Note: the PDK is modified. The flow below ran on ASAP7 with modified .lib files, in which the cells' delays, pin capacitances and power were randomly rescaled. The results are therefore not those of the original ASAP7. The other PDK files (.lef, .gds, wire RC) are unchanged.

**config.mk**
```make
export PLATFORM = asap7
export DESIGN_NAME = packet_fifo
export DESIGN_NICKNAME = d
export VERILOG_FILES = /design/src/rtl/packet_fifo.sv
export SDC_FILE = /design/constraint.sdc
export NUM_CORES = 1
export LEC_CHECK = 0
export ABC_AREA = 1
export CAP_MARGIN = 10
export CELL_PAD_IN_SITES_DETAIL_PLACEMENT = 0
export CELL_PAD_IN_SITES_GLOBAL_PLACEMENT = 1
export CORE_ASPECT_RATIO = 1.5
export CORE_MARGIN = 1.5
export CORE_UTILIZATION = 50
export CORNER = WC
export CTS_BUF_LIST = BUFx16f_ASAP7_75t_R
export DETAILED_ROUTE_END_ITERATION = 7
export DONT_BUFFER_PORTS = 1
export GPL_TIMING_DRIVEN = 0
export PLACE_DENSITY = 0.83
export SYNTH_ARGS = -nofsm -noshare
export SYNTH_HDL_FRONTEND = slang
export SYNTH_SLANG_ARGS = --single-unit
export WC_NLDM_LIB_FILES = /design/modified/asap7sc7p5t_AO_RVT_SS_nldm_211120.lib /design/modified/asap7sc7p5t_INVBUF_RVT_SS_nldm_220122.lib /design/modified/asap7sc7p5t_OA_RVT_SS_nldm_211120.lib /design/modified/asap7sc7p5t_SIMPLE_RVT_SS_nldm_211120.lib /design/modified/asap7sc7p5t_SEQ_RVT_SS_nldm_220123.lib
```
**constraint.sdc**
```tcl
# times in ps, capacitances in fF
create_clock -name clk -period 850 [get_ports clk]
set_clock_uncertainty 5 [all_clocks]
set_input_delay 42.5 -clock clk [delete_from_list [all_inputs] [get_ports clk]]
set_output_delay 42.5 -clock clk [all_outputs]
set_load 2 [all_outputs]
```
**src/rtl/packet_fifo.sv**
```systemverilog
// Receive-side packet FIFO behind the SRAM controller's mem2fifo port.
// It shows the head packet first-word-fall-through and drives the controller's full back-pressure flag.
module packet_fifo #(
    parameter int DEPTH        = 8,
    parameter int WIDTH        = 32,
    parameter int AFULL_MARGIN = 1
) (
    input  logic             clk,
    input  logic             reset,
    input  logic             replay_iter_flag,
    input  logic             mem2fifo_valid,
    input  logic [WIDTH-1:0] mem2fifo_packet,
    output logic             full,
    output logic             out_valid,
    output logic [WIDTH-1:0] out_packet,
    input  logic             out_ready,
    output logic [$clog2(DEPTH):0] count,
    output logic             overflow
);

    localparam int AW = $clog2(DEPTH);
    localparam int CW = AW + 1;
    localparam logic [CW-1:0] DEPTH_C  = CW'(DEPTH);
    localparam logic [CW-1:0] THRESH_C = CW'(DEPTH - AFULL_MARGIN);

    logic [WIDTH-1:0] mem [DEPTH];
    logic [AW-1:0]    rd_ptr;
    logic [AW-1:0]    wr_ptr;
    logic             push_accept;
    logic             pop_fire;

    // Push acceptance depends only on the registered count. The margin region still accepts writes, so a read already in flight in the SRAM is not lost.
    assign push_accept = mem2fifo_valid && (count < DEPTH_C);
    assign pop_fire    = out_valid && out_ready;

    assign full       = (count >= THRESH_C);
    assign out_valid  = (count != '0);
    assign out_packet = out_valid ? mem[rd_ptr] : '0;

    always_ff @(posedge clk) begin
        if (!replay_iter_flag && push_accept) begin
            mem[wr_ptr] <= mem2fifo_packet;
        end
    end

    always_ff @(posedge clk or negedge reset) begin
        if (!reset) begin
            rd_ptr   <= '0;
            wr_ptr   <= '0;
            count    <= '0;
            overflow <= 1'b0;
        end else if (replay_iter_flag) begin
            rd_ptr   <= '0;
            wr_ptr   <= '0;
            count    <= '0;
            overflow <= 1'b0;
        end else begin
            if (push_accept) begin
                wr_ptr <= wr_ptr + 1'b1;
            end
            if (pop_fire) begin
                rd_ptr <= rd_ptr + 1'b1;
            end
            if (mem2fifo_valid && !push_accept) begin
                overflow <= 1'b1;
            end
            case ({push_accept, pop_fire})
                2'b10:   count <= count + CW'(1);
                2'b01:   count <= count - CW'(1);
                default: count <= count;
            endcase
        end
    end

endmodule

```
**asap7_excerpts/config.mk**
```make
# Some lines of asap7/config.mk
# The design's config.mk overrides what is set with ?=.
export DONT_USE_CELLS          = *x1p*_ASAP7* *xp*_ASAP7*
export DONT_USE_CELLS          += SDF* ICG*
export PLACE_DENSITY ?= 0.60
export MIN_ROUTING_LAYER       ?= M2
export MIN_CLK_ROUTING_LAYER   ?= M4
export MAX_ROUTING_LAYER       ?= M7
```
**asap7_excerpts/tech.lef**
```lef
# Some lines of asap7/lef/asap7_tech_1x_201209.lef
LAYER M2
  TYPE ROUTING ;
  DIRECTION HORIZONTAL ;
  WIDTH 0.018 ;
  PITCH 0.045 0.036 ;
END M2
LAYER M3
  TYPE ROUTING ;
  DIRECTION VERTICAL ;
  PITCH 0.036 ;
  WIDTH 0.018 ;
END M3
LAYER M4
  TYPE ROUTING ;
  DIRECTION HORIZONTAL ;
  PITCH 0.048 ;
  WIDTH 0.024 ;
END M4
LAYER M5
  TYPE ROUTING ;
  DIRECTION VERTICAL ;
  PITCH 0.048 ;
  WIDTH 0.024 ;
END M5
LAYER M6
  TYPE ROUTING ;
  DIRECTION HORIZONTAL ;
  PITCH 0.064 ;
  WIDTH 0.032 ;
END M6
LAYER M7
  TYPE ROUTING ;
  DIRECTION VERTICAL ;
  PITCH 0.064 ;
  WIDTH 0.032 ;
  TYPE ROUTING ;
  DIRECTION VERTICAL ;
END M7
# Some lines of asap7/lef/asap7sc7p5t_28_R_1x_220121a.lef
SITE asap7sc7p5t
  CLASS CORE ;
  SIZE 0.054 BY 0.270 ;
END asap7sc7p5t
```
**asap7_excerpts/setRC.tcl**
```tcl
# Some lines of asap7/setRC.tcl
# Resistance in kohm and capacitance in fF, per um of wire. Final timing uses extracted values instead.
set_layer_rc -layer M2 -resistance 4.62311E-02 -capacitance 1.84542E-01
set_layer_rc -layer M3 -resistance 3.63251E-02 -capacitance 1.53955E-01
set_layer_rc -layer M4 -resistance 2.03083E-02 -capacitance 1.89434E-01
set_layer_rc -layer M5 -resistance 1.93005E-02 -capacitance 1.71593E-01
set_layer_rc -layer M6 -resistance 1.18619E-02 -capacitance 1.76146E-01
set_layer_rc -layer M7 -resistance 1.25311E-02 -capacitance 1.47030E-01
set_wire_rc -signal -resistance 3.23151E-02 -capacitance 1.73323E-01
set_wire_rc -clock -resistance 5.13971E-02 -capacitance 1.44549E-01
```
**asap7_excerpts/modified/cells.lib**
```liberty
/* Modified .lib (not the original ASAP7 values) */
/* Excerpt of the modified library that the flow read. Cells: for some kinds of gate, the type with
   the most instances after synthesis. Some cells of the worst setup path after layout are included.
   Some of that path's arcs have their delay table, with only the index points near the path's slews
   and loads. Where several tables fit an arc's edges, the slowest sets its delay; tables that set
   no delay on this path are left out. Further tables are examples, with their first few index
   points only. All files have the units and conditions of the first. Other cells, attributes and
   tables are omitted. */
/* /design/modified/asap7sc7p5t_AO_RVT_SS_nldm_211120.lib (modified) */
library (asap7sc7p5t_AO_RVT_SS_nldm_211120) {
  delay_model : table_lookup;
  capacitive_load_unit (1,ff);
  leakage_power_unit : "1pW";
  time_unit : "1ps";
  voltage_unit : "1V";
  input_threshold_pct_fall : 50;
  input_threshold_pct_rise : 50;
  nom_voltage : 0.63;
  output_threshold_pct_fall : 50;
  output_threshold_pct_rise : 50;
  slew_lower_threshold_pct_fall : 10;
  slew_lower_threshold_pct_rise : 10;
  slew_upper_threshold_pct_fall : 90;
  slew_upper_threshold_pct_rise : 90;
  lu_table_template (delay_template_7x7_x1) {
    variable_1 : input_net_transition;
    variable_2 : total_output_net_capacitance;
  }
  power_lut_template (power_template_7x7_x1) {
    variable_1 : input_transition_time;
    variable_2 : total_output_net_capacitance;
  }
  cell (AO21x1_ASAP7_75t_R) {
    area : 0.08748;
    leakage_power () {
      value : 2951.8;
    }
    pin (Y) {
      direction : output;
      function : "(A1 * A2) + (B)";
      internal_power () {
        related_pin : "B";
        when : "(!A1 * !A2)";
        rise_power (power_template_7x7_x1) {
          index_1 ("5, 10");
          index_2 ("0.72, 1.44");
          values ( \
            "0.0503661, 0.0520184", \
            "0.0489072, 0.0506234" \
          );
        }
      }
    }
    pin (A1) {
      direction : input;
      capacitance : 0.576247;
    }
    pin (A2) {
      direction : input;
      capacitance : 0.591642;
    }
    pin (B) {
      direction : input;
      capacitance : 0.592638;
    }
  }
  cell (AOI221x1_ASAP7_75t_R) {
    area : 0.20412;
    pin (Y) {
      direction : output;
      function : "(!A1 * !B1 * !C) + (!A1 * !B2 * !C) + (!A2 * !B1 * !C) + (!A2 * !B2 * !C)";
      timing () {
        related_pin : "A2";
        timing_sense : negative_unate;
        timing_type : combinational;
        when : "(A1 * !B1 * !B2 * !C)";
        cell_fall (delay_template_7x7_x1) {
          index_1 ("40, 80, 160");
          index_2 ("1.44, 2.88, 5.76, 11.52");
          values ( \
            "28.6376, 38.7449, 58.3259, 97.0878", \
            "36.1657, 46.9698, 66.6521, 105.112", \
            "47.9732, 60.7528, 82.6118, 122.291" \
          );
        }
      }
      timing () {
        related_pin : "B2";
        timing_sense : negative_unate;
        timing_type : combinational;
        when : "(A1 * !A2 * B1 * !C)";
        cell_rise (delay_template_7x7_x1) {
          index_1 ("40, 80");
          index_2 ("1.44, 2.88");
          values ( \
            "27.0651, 37.6657", \
            "32.5929, 44.5838" \
          );
        }
      }
    }
    pin (A1) {
      direction : input;
      capacitance : 0.919389;
    }
    pin (A2) {
      direction : input;
      capacitance : 0.868815;
    }
    pin (B1) {
      direction : input;
      capacitance : 0.92079;
    }
    pin (B2) {
      direction : input;
      capacitance : 0.876101;
    }
    pin (C) {
      direction : input;
      capacitance : 0.914616;
    }
  }
}
/* /design/modified/asap7sc7p5t_INVBUF_RVT_SS_nldm_220122.lib (modified) */
library (asap7sc7p5t_INVBUF_RVT_SS_nldm_211120) {
  lu_table_template (delay_template_7x7_x1) {
    variable_1 : input_net_transition;
    variable_2 : total_output_net_capacitance;
  }
  cell (BUFx2_ASAP7_75t_R) {
    area : 0.0729;
    leakage_power () {
      value : 2772.27;
    }
    pin (Y) {
      direction : output;
      function : "A";
      timing () {
        related_pin : "A";
        timing_sense : positive_unate;
        timing_type : combinational;
        cell_fall (delay_template_7x7_x1) {
          index_1 ("20, 40, 80");
          index_2 ("11.52, 23.04");
          values ( \
            "52.8081, 77.5581", \
            "58.842, 83.5342", \
            "69.347, 94.0078" \
          );
        }
      }
    }
    pin (A) {
      direction : input;
      capacitance : 0.643255;
    }
  }
  cell (INVx1_ASAP7_75t_R) {
    area : 0.04374;
    leakage_power () {
      value : 933.449;
    }
    pin (Y) {
      direction : output;
      function : "!A";
      timing () {
        related_pin : "A";
        timing_sense : negative_unate;
        timing_type : combinational;
        cell_rise (delay_template_7x7_x1) {
          index_1 ("20, 40, 80, 160");
          index_2 ("2.88, 5.76, 11.52");
          values ( \
            "32.5403, 52.9508, 93.7791", \
            "40.9654, 61.4349, 102.139", \
            "55.4156, 78.2977, 119.129", \
            "74.7192, 106.805, 153.008" \
          );
        }
      }
    }
    pin (A) {
      direction : input;
      capacitance : 0.74082;
    }
  }
}
/* /design/modified/asap7sc7p5t_SIMPLE_RVT_SS_nldm_211120.lib (modified) */
library (asap7sc7p5t_SIMPLE_RVT_SS_nldm_211120) {
  lu_table_template (delay_template_7x7_x1) {
    variable_1 : input_net_transition;
    variable_2 : total_output_net_capacitance;
  }
  power_lut_template (power_template_7x7_x1) {
    variable_1 : input_transition_time;
    variable_2 : total_output_net_capacitance;
  }
  cell (AND2x2_ASAP7_75t_R) {
    area : 0.08748;
    leakage_power () {
      value : 4245.9;
    }
    pin (Y) {
      direction : output;
      function : "(A * B)";
      timing () {
        related_pin : "A";
        timing_sense : positive_unate;
        timing_type : combinational;
        cell_rise (delay_template_7x7_x1) {
          index_1 ("5, 10, 20");
          index_2 ("1.44, 2.88, 5.76");
          values ( \
            "18.1322, 21.7679, 28.1715", \
            "19.046, 22.6799, 29.0879", \
            "20.7245, 24.3471, 30.7532" \
          );
        }
      }
    }
    pin (A) {
      direction : input;
      capacitance : 0.648869;
    }
    pin (B) {
      direction : input;
      capacitance : 0.711063;
    }
  }
  cell (FAx1_ASAP7_75t_R) {
    area : 0.20412;
    leakage_power () {
      value : 4713.47;
    }
    pin (CON) {
      direction : output;
      function : "(!A * !B) + (!A * !CI) + (!B * !CI)";
      timing () {
        related_pin : "A";
        timing_sense : negative_unate;
        timing_type : combinational;
        cell_rise (delay_template_7x7_x1) {
          index_1 ("5, 10");
          index_2 ("0.72, 1.44");
          values ( \
            "32.2168, 42.5232", \
            "34.0986, 44.4366" \
          );
        }
      }
    }
    pin (SN) {
      direction : output;
      function : "(A * B * !CI) + (A * !B * CI) + (!A * B * CI) + (!A * !B * !CI)";
    }
    pin (A) {
      direction : input;
      capacitance : 2.00089;
    }
    pin (B) {
      direction : input;
      capacitance : 2.18933;
    }
    pin (CI) {
      direction : input;
      capacitance : 1.66136;
    }
  }
  cell (NAND2x1_ASAP7_75t_R) {
    area : 0.08748;
    leakage_power () {
      value : 1448.26;
    }
    pin (Y) {
      direction : output;
      function : "(!A) + (!B)";
      timing () {
        related_pin : "A";
        timing_sense : negative_unate;
        timing_type : combinational;
        cell_rise (delay_template_7x7_x1) {
          index_1 ("5, 10, 20");
          index_2 ("0.72, 1.44");
          values ( \
            "14.6433, 19.2865", \
            "16.2518, 20.9348", \
            "19.7125, 24.3672" \
          );
        }
      }
    }
    pin (A) {
      direction : input;
      capacitance : 1.10988;
    }
    pin (B) {
      direction : input;
      capacitance : 1.10933;
    }
  }
  cell (NOR2x1_ASAP7_75t_R) {
    area : 0.08748;
    leakage_power () {
      value : 1555.41;
    }
    pin (Y) {
      direction : output;
      function : "(!A * !B)";
      internal_power () {
        related_pin : "B";
        rise_power (power_template_7x7_x1) {
          index_1 ("5, 10");
          index_2 ("0.72, 1.44");
          values ( \
            "0.096694, 0.0981013", \
            "0.0941015, 0.0957895" \
          );
        }
      }
    }
    pin (A) {
      direction : input;
      capacitance : 0.987215;
    }
    pin (B) {
      direction : input;
      capacitance : 1.00344;
    }
  }
  cell (NOR2x2_ASAP7_75t_R) {
    area : 0.1458;
    pin (Y) {
      direction : output;
      function : "(!A * !B)";
      timing () {
        related_pin : "B";
        timing_sense : negative_unate;
        timing_type : combinational;
        cell_fall (delay_template_7x7_x1) {
          index_1 ("80, 160, 320");
          index_2 ("2.88, 5.76, 11.52, 23.04");
          values ( \
            "25.1076, 33.0598, 45.0602, 65.0182", \
            "34.5793, 45.6967, 62.2893, 86.9352", \
            "47.9502, 63.4274, 86.0627, 120.493" \
          );
        }
      }
    }
    pin (A) {
      direction : input;
      capacitance : 1.90064;
    }
    pin (B) {
      direction : input;
      capacitance : 2.02358;
    }
  }
  cell (OR4x1_ASAP7_75t_R) {
    area : 0.10206;
    leakage_power () {
      value : 1187.89;
    }
    pin (Y) {
      direction : output;
      function : "(A) + (B) + (C) + (D)";
      timing () {
        related_pin : "A";
        timing_sense : positive_unate;
        timing_type : combinational;
        cell_rise (delay_template_7x7_x1) {
          index_1 ("5, 10, 20");
          index_2 ("0.72, 1.44");
          values ( \
            "23.3932, 29.3149", \
            "25.6672, 31.5901", \
            "29.9579, 35.8931" \
          );
        }
      }
    }
    pin (A) {
      direction : input;
      capacitance : 0.720184;
    }
    pin (B) {
      direction : input;
      capacitance : 0.662844;
    }
    pin (C) {
      direction : input;
      capacitance : 0.657609;
    }
    pin (D) {
      direction : input;
      capacitance : 0.68243;
    }
  }
  cell (TIEHIx1_ASAP7_75t_R) {
    area : 0.04374;
    leakage_power () {
      value : 1.13981;
    }
    pin (H) {
      direction : output;
      function : "1";
    }
  }
  cell (XOR2x2_ASAP7_75t_R) {
    area : 0.16038;
    leakage_power () {
      value : 6418.48;
    }
    pin (Y) {
      direction : output;
      function : "(A * !B) + (!A * B)";
      timing () {
        related_pin : "A";
        timing_sense : positive_unate;
        timing_type : combinational;
        when : "!B";
        cell_rise (delay_template_7x7_x1) {
          index_1 ("5, 10, 20");
          index_2 ("1.44, 2.88, 5.76");
          values ( \
            "39.1999, 46.4454, 58.9293", \
            "40.9284, 48.1584, 60.6335", \
            "43.9059, 51.1357, 63.5907" \
          );
        }
      }
    }
    pin (A) {
      direction : input;
      capacitance : 1.18616;
    }
    pin (B) {
      direction : input;
      capacitance : 1.26162;
    }
  }
}
/* /design/modified/asap7sc7p5t_SEQ_RVT_SS_nldm_220123.lib (modified) */
library (asap7sc7p5t_SEQ_RVT_SS_nldm_220123) {
  lu_table_template (delay_template_7x7) {
    variable_1 : input_net_transition;
    variable_2 : total_output_net_capacitance;
  }
  power_lut_template (passive_power_template_7x1) {
    variable_1 : input_transition_time;
  }
  cell (DFFASRHQNx1_ASAP7_75t_R) {
    area : 0.37908;
    pin (QN) {
      direction : output;
      function : "IQN";
      timing () {
        related_pin : "CLK";
        timing_sense : non_unate;
        timing_type : rising_edge;
        cell_fall (delay_template_7x7) {
          index_1 ("20, 40, 80");
          index_2 ("1.44, 2.88, 5.76");
          values ( \
            "66.6608, 76.6031, 90.9846", \
            "71.4938, 81.4429, 95.8146", \
            "79.2302, 89.18, 103.566" \
          );
        }
      }
    }
    pin (CLK) {
      direction : input;
      capacitance : 0.650973;
    }
    pin (D) {
      direction : input;
      capacitance : 0.791717;
    }
    pin (RESETN) {
      direction : input;
      capacitance : 1.05604;
    }
    pin (SETN) {
      direction : input;
      capacitance : 1.53961;
    }
    ff (IQN,IQNN) {
      clear : "!SETN";
      clocked_on : "CLK";
      next_state : "!D";
      preset : "!RESETN";
    }
  }
  cell (DFFHQNx1_ASAP7_75t_R) {
    area : 0.2916;
    leakage_power () {
      value : 4942.74;
    }
    pin (QN) {
      direction : output;
      function : "IQN";
    }
    pin (CLK) {
      direction : input;
      capacitance : 0.669957;
      internal_power () {
        when : "(!D * !QN)";
        fall_power (passive_power_template_7x1) {
          index_1 ("5, 10");
          values ( \
            "0.248216, 0.247059" \
          );
        }
      }
    }
    pin (D) {
      direction : input;
      capacitance : 0.787089;
    }
    ff (IQN,IQNN) {
      clocked_on : "CLK";
      next_state : "!D";
    }
  }
}
```
# results with the modified .lib
### Cells and area after synthesis, for the excerpt's cell types

Instances and area:

| cell | number | total area (um2) |
|---|---|---|
| AO21x1 | 395 | 34.555 |
| NOR2x1 | 264 | 23.095 |
| DFFHQNx1 | 256 | 74.650 |
| INVx1 | 149 | 6.517 |
| AOI221x1 | 96 | 19.596 |
| BUFx2 | 46 | 3.353 |
| DFFASRHQNx1 | 11 | 4.170 |
| AND2x2 | 9 | 0.787 |
| NOR2x2 | 3 | 0.437 |
| NAND2x1 | 3 | 0.262 |
| XOR2x2 | 2 | 0.321 |
| FAx1 | 1 | 0.204 |
| OR4x1 | 1 | 0.102 |
| TIEHIx1 | 1 | 0.044 |
| other types (14) | 76 | 10.979 |
| total | 1313 | 179.072 |

### Cell delays on the worst setup path of the routed design

Extracted parasitics: loads include the wires, and delays are computed at the effective capacitance, not at the whole load.

| start of the path | value |
|---|---|
| path kind | register -> output |
| launch clock arrival | 87.3 ps |

Arc by arc:

| cell | timing arc | edges | input wire delay (ps) | input transition (ps) | load capacitance (fF) | arc delay (ps) | arrival at the output (ps) |
|---|---|---|---|---|---|---|---|
| DFFASRHQNx1 | CLK->QN | rise->fall | 0.0 | 25.3 | 5.32 | 89.5 | 176.9 |
| INVx1 | A->Y | fall->rise | 0.4 | 60.6 | 4.42 | 59.8 | 237.1 |
| NOR2x2 | B->Y | rise->fall | 0.5 | 85.1 | 10.71 | 43.3 | 280.9 |
| BUFx2 | A->Y | fall->fall | 2.7 | 54.8 | 13.00 | 63.1 | 346.7 |
| AOI221x1 | B2->Y | fall->rise | 6.1 | 71.1 | 1.83 | 34.4 | 387.3 |
| AOI221x1 | A2->Y | rise->fall | 0.5 | 49.9 | 3.01 | 41.4 | 429.1 |

| end of the path | value |
|---|---|
| arrival time | 430.0 ps |
| required time | 802.5 ps |
| slack | 372.5 ps |

# results with the modified .lib
==> impl_metrics.env <==
export IMPL_wl_per_cell_um=2.52
export IMPL_multiInputGateArea_um2=82.0
export IMPL_final_layout_size_suffix_gt1_share_pct=17.1
export IMPL_syn_area_um2=179
export IMPL_num_rows=85
export IMPL_cp_common_cell="AOI221x1"
export IMPL_insertion_delay_ps=89
export IMPL_comb_power_share_pct=40.0
export IMPL_hold_viol=0
export IMPL_cp_slowest_cell="DFFASRHQNx1"
export IMPL_dp_hpwl_mm=2.76
export IMPL_outcome="completed"
export IMPL_setup_viol=0
export IMPL_critPathKind="flip-flop to output pin"
export IMPL_grt_pass1_wl_mm=6.15
export IMPL_postCtsSetupRepairBufs=0
export IMPL_place_gp_congestion=0.565
export IMPL_grtUsageTotal_pct=10.0
export IMPL_finalMaxSlewViolations=0
export IMPL_vdd_drop_max_mv=2.80
export IMPL_cts_clk_slew_worst_paths_ps=26
export IMPL_ys_ff_latch=267
export IMPL_grt_start_max_net_pins=26
export IMPL_synthDistinctLibCells=28
export IMPL_cts_htree_levels=1
export IMPL_portBuffers=0
export IMPL_max_clock_path_buffers=3
export IMPL_nFillCells=1832
export IMPL_post_place_ws_ps=422
export IMPL_syn_area_per_cell_um2=0.136
export IMPL_timing_final_ws_setup_ps=373
export IMPL_power_density_nw_per_um2=4640
export IMPL_netlist_instances=1313
export IMPL_ant_nets=0
export IMPL_fmax_ghz=2.09
export IMPL_synth_main_ff_cell="DFFHQNx1"
export IMPL_grt_setup_unrepaired="false"
export IMPL_min_period_over_period_pct=56.2
export IMPL_seqPwrFrac_pct=34.9
export IMPL_initial_core_util_pct=50.7
export IMPL_max_stage_delay_ps=90
export IMPL_vias_per_cell=7.37
export IMPL_dieArea_um2=483
export IMPL_ys_warnings_count=1
export IMPL_startpoint_type="flip-flop"
export IMPL_die_y_um=26.2
export IMPL_synthArstFlopShare_pct=4.12
export IMPL_grt_pass1_vias=11200
export IMPL_regArea_um2=78.8
export IMPL_worstSetupEndpointType="output pin"
export IMPL_grt_overflow=0
export IMPL_p_leak_nw=3850
export IMPL_worst_slew_pin_slew_ps=121
export IMPL_power_switching_mw=0.430
export IMPL_layout_nets=1481
export IMPL_cts_tree="built"
export IMPL_drt_iter0_markers=164
export IMPL_clkPwrFrac_pct=25.1
export IMPL_numClockSinks=267
export IMPL_r2r_slack_ps=421
export IMPL_dieWidth_um=18.5
export IMPL_crit_fanout=10
export IMPL_period_minus_slack_ps=477
export IMPL_crit_path_cell_trace="INVx1, NOR2x2, BUFx2, AOI221x1, AOI221x1"
export IMPL_required_ps=803
export IMPL_core_area_um2=353
export IMPL_intPower_mw=0.484
export IMPL_r2r_start="count[3]"
export IMPL_root_buffer="BUFx16f"
export IMPL_slew_headroom_pct=62.3
export IMPL_syn_to_final_growth_pct=10.4
export IMPL_most_common_layout_cells="AO21x1 (395), NOR2x1 (264), DFFHQNx1 (256)"
export IMPL_wirelength_mm=4.09
export IMPL_cts_buffers=15
export IMPL_first_pass_iters=4
export IMPL_critPathLaunch="rd_ptr[0]"
export IMPL_cap_viol_max_count=0
export IMPL_switching_share_pct=46.8
export IMPL_vias=11900
export IMPL_fin_hold_ws_ps=4.62
export IMPL_arrival_ps=430
export IMPL_r2r_cells=7
export IMPL_min_path_type="input port to async pin"
export IMPL_reg2reg_to="count[2]"
export IMPL_antenna_cells=0
export IMPL_layout_cells_most_common="AO21x1"
export IMPL_yosysSeqAreaShare_pct=44.0
export IMPL_drc=0
export IMPL_fin_tns_setup_ps=0
export IMPL_ioPinCount=76
## state kept, by name, summed over array words and instances, names as in the netlist
name      flops
mem         256
count         4
rd_ptr        3
wr_ptr        3
overflow      1
## routing by layer
layer  GRT usage, %  wire length [µm]  part of all wire, %
M2             21.6              1520                   37
M3             23.0              2190                   54
M4             1.84               299                  7.3
M5             1.63                76                  1.9
M6                0                 0                    0
M7                0                 0                    0
## logic make-up (layout without fill, tap and decap cells)
kind of cell / count (synthesis) / in the layout / synth area share (%)
XOR/XNOR: 3 / 3 / 0.277
other: 1 / 11 / 0.0244
AO/OA/AOI/OAI: 496 / 496 / 30.6
adder cells (fa/ha/maj): 1 / 1 / 0.114
buffers and inverters: 248 / 376 / 10.2
flip-flops: 267 / 267 / 44.0
AND/OR/NAND/NOR: 297 / 297 / 14.8
## cells in the mapped netlist (2+ instances only)
library cell  instances  area, µm²
AND2x4                3      0.437
AOI221x1             96       19.6
AND2x2                9      0.787
AND3x1                5      0.437
NOR2x1              264       23.1
INVx1               149       6.52
BUFx3                11      0.962
NOR2x2                3      0.437
AND3x2                5      0.510
AND4x1                2      0.204
AOI21x1               4      0.467
NAND2x1               3      0.262
DFFHQNx1            256       74.6
BUFx6f                8       1.17
AO21x1              395       34.6
BUFx4f               17       1.98
DFFASRHQNx1          11       4.17
XOR2x2                2      0.321
BUFx2                46       3.35
BUFx12f              16       4.20
## worst max-delay path by stage
stage	endpoint	slack (ps)	cells after the start
finish	out_packet[14]	373	5
floorplan	count[2]	438	7
detailed placement	count[2]	422	7
global route	out_packet[14]	352	5
global placement	count[2]	424	7
CTS	out_packet[14]	368	5
## timing repair
| action | 4_1_cts | 5_1_grt |
|---|---|---|
| resized for setup | 0 | 0 |
| hold endpoints to repair | 274 | 0 |
| hold buffers | 103 | 0 |
## per-stage QoR
step | power, mW | instance area [µm²] | util, % | std cells
6_report | 0.918 | 198 | 56.0 | 1621
5_1_grt | 0.955 | 198 | 56.0 | 1621
4_1_cts | 0.921 | 198 | 56.0 | 1621
3_5_place_dp | 0.675 | 184 | 52.2 | 1493
3_3_place_gp | 0.672 | 184 | 52.2 | 1493
2_1_floorplan | 0.623 | 180 | - | 1323
## cell type report
class	instances	share of cell area [%]
tie cells	11	0.243
multi-input cells	797	41.5
flip-flops and latches	267	39.9
clock buffers	16	2.60
well taps	170	2.51
repair buffers	103	3.80
inverters	150	3.33
clock inverters	9	0.302
plain buffers	98	5.90
## power by group through the flow
stage                     Sequential [mW]  Combinational [mW]  Clock, mW
after floorplan                     0.319               0.303          0
after global placement              0.324               0.348          0
after detailed placement            0.325               0.350          0
after CTS                           0.320               0.369      0.232
after global routing                0.326               0.389      0.240
final                               0.320               0.367      0.231
## critical path, delay by kind of cell (launching register included)
family	cells	cell delay (ps)
AOI/OAI and AO/OA	2	76
buffers and inverters	2	123
DFF	1	90
and+or+nand+nor	1	43
(Power assumes the default switching activity.)
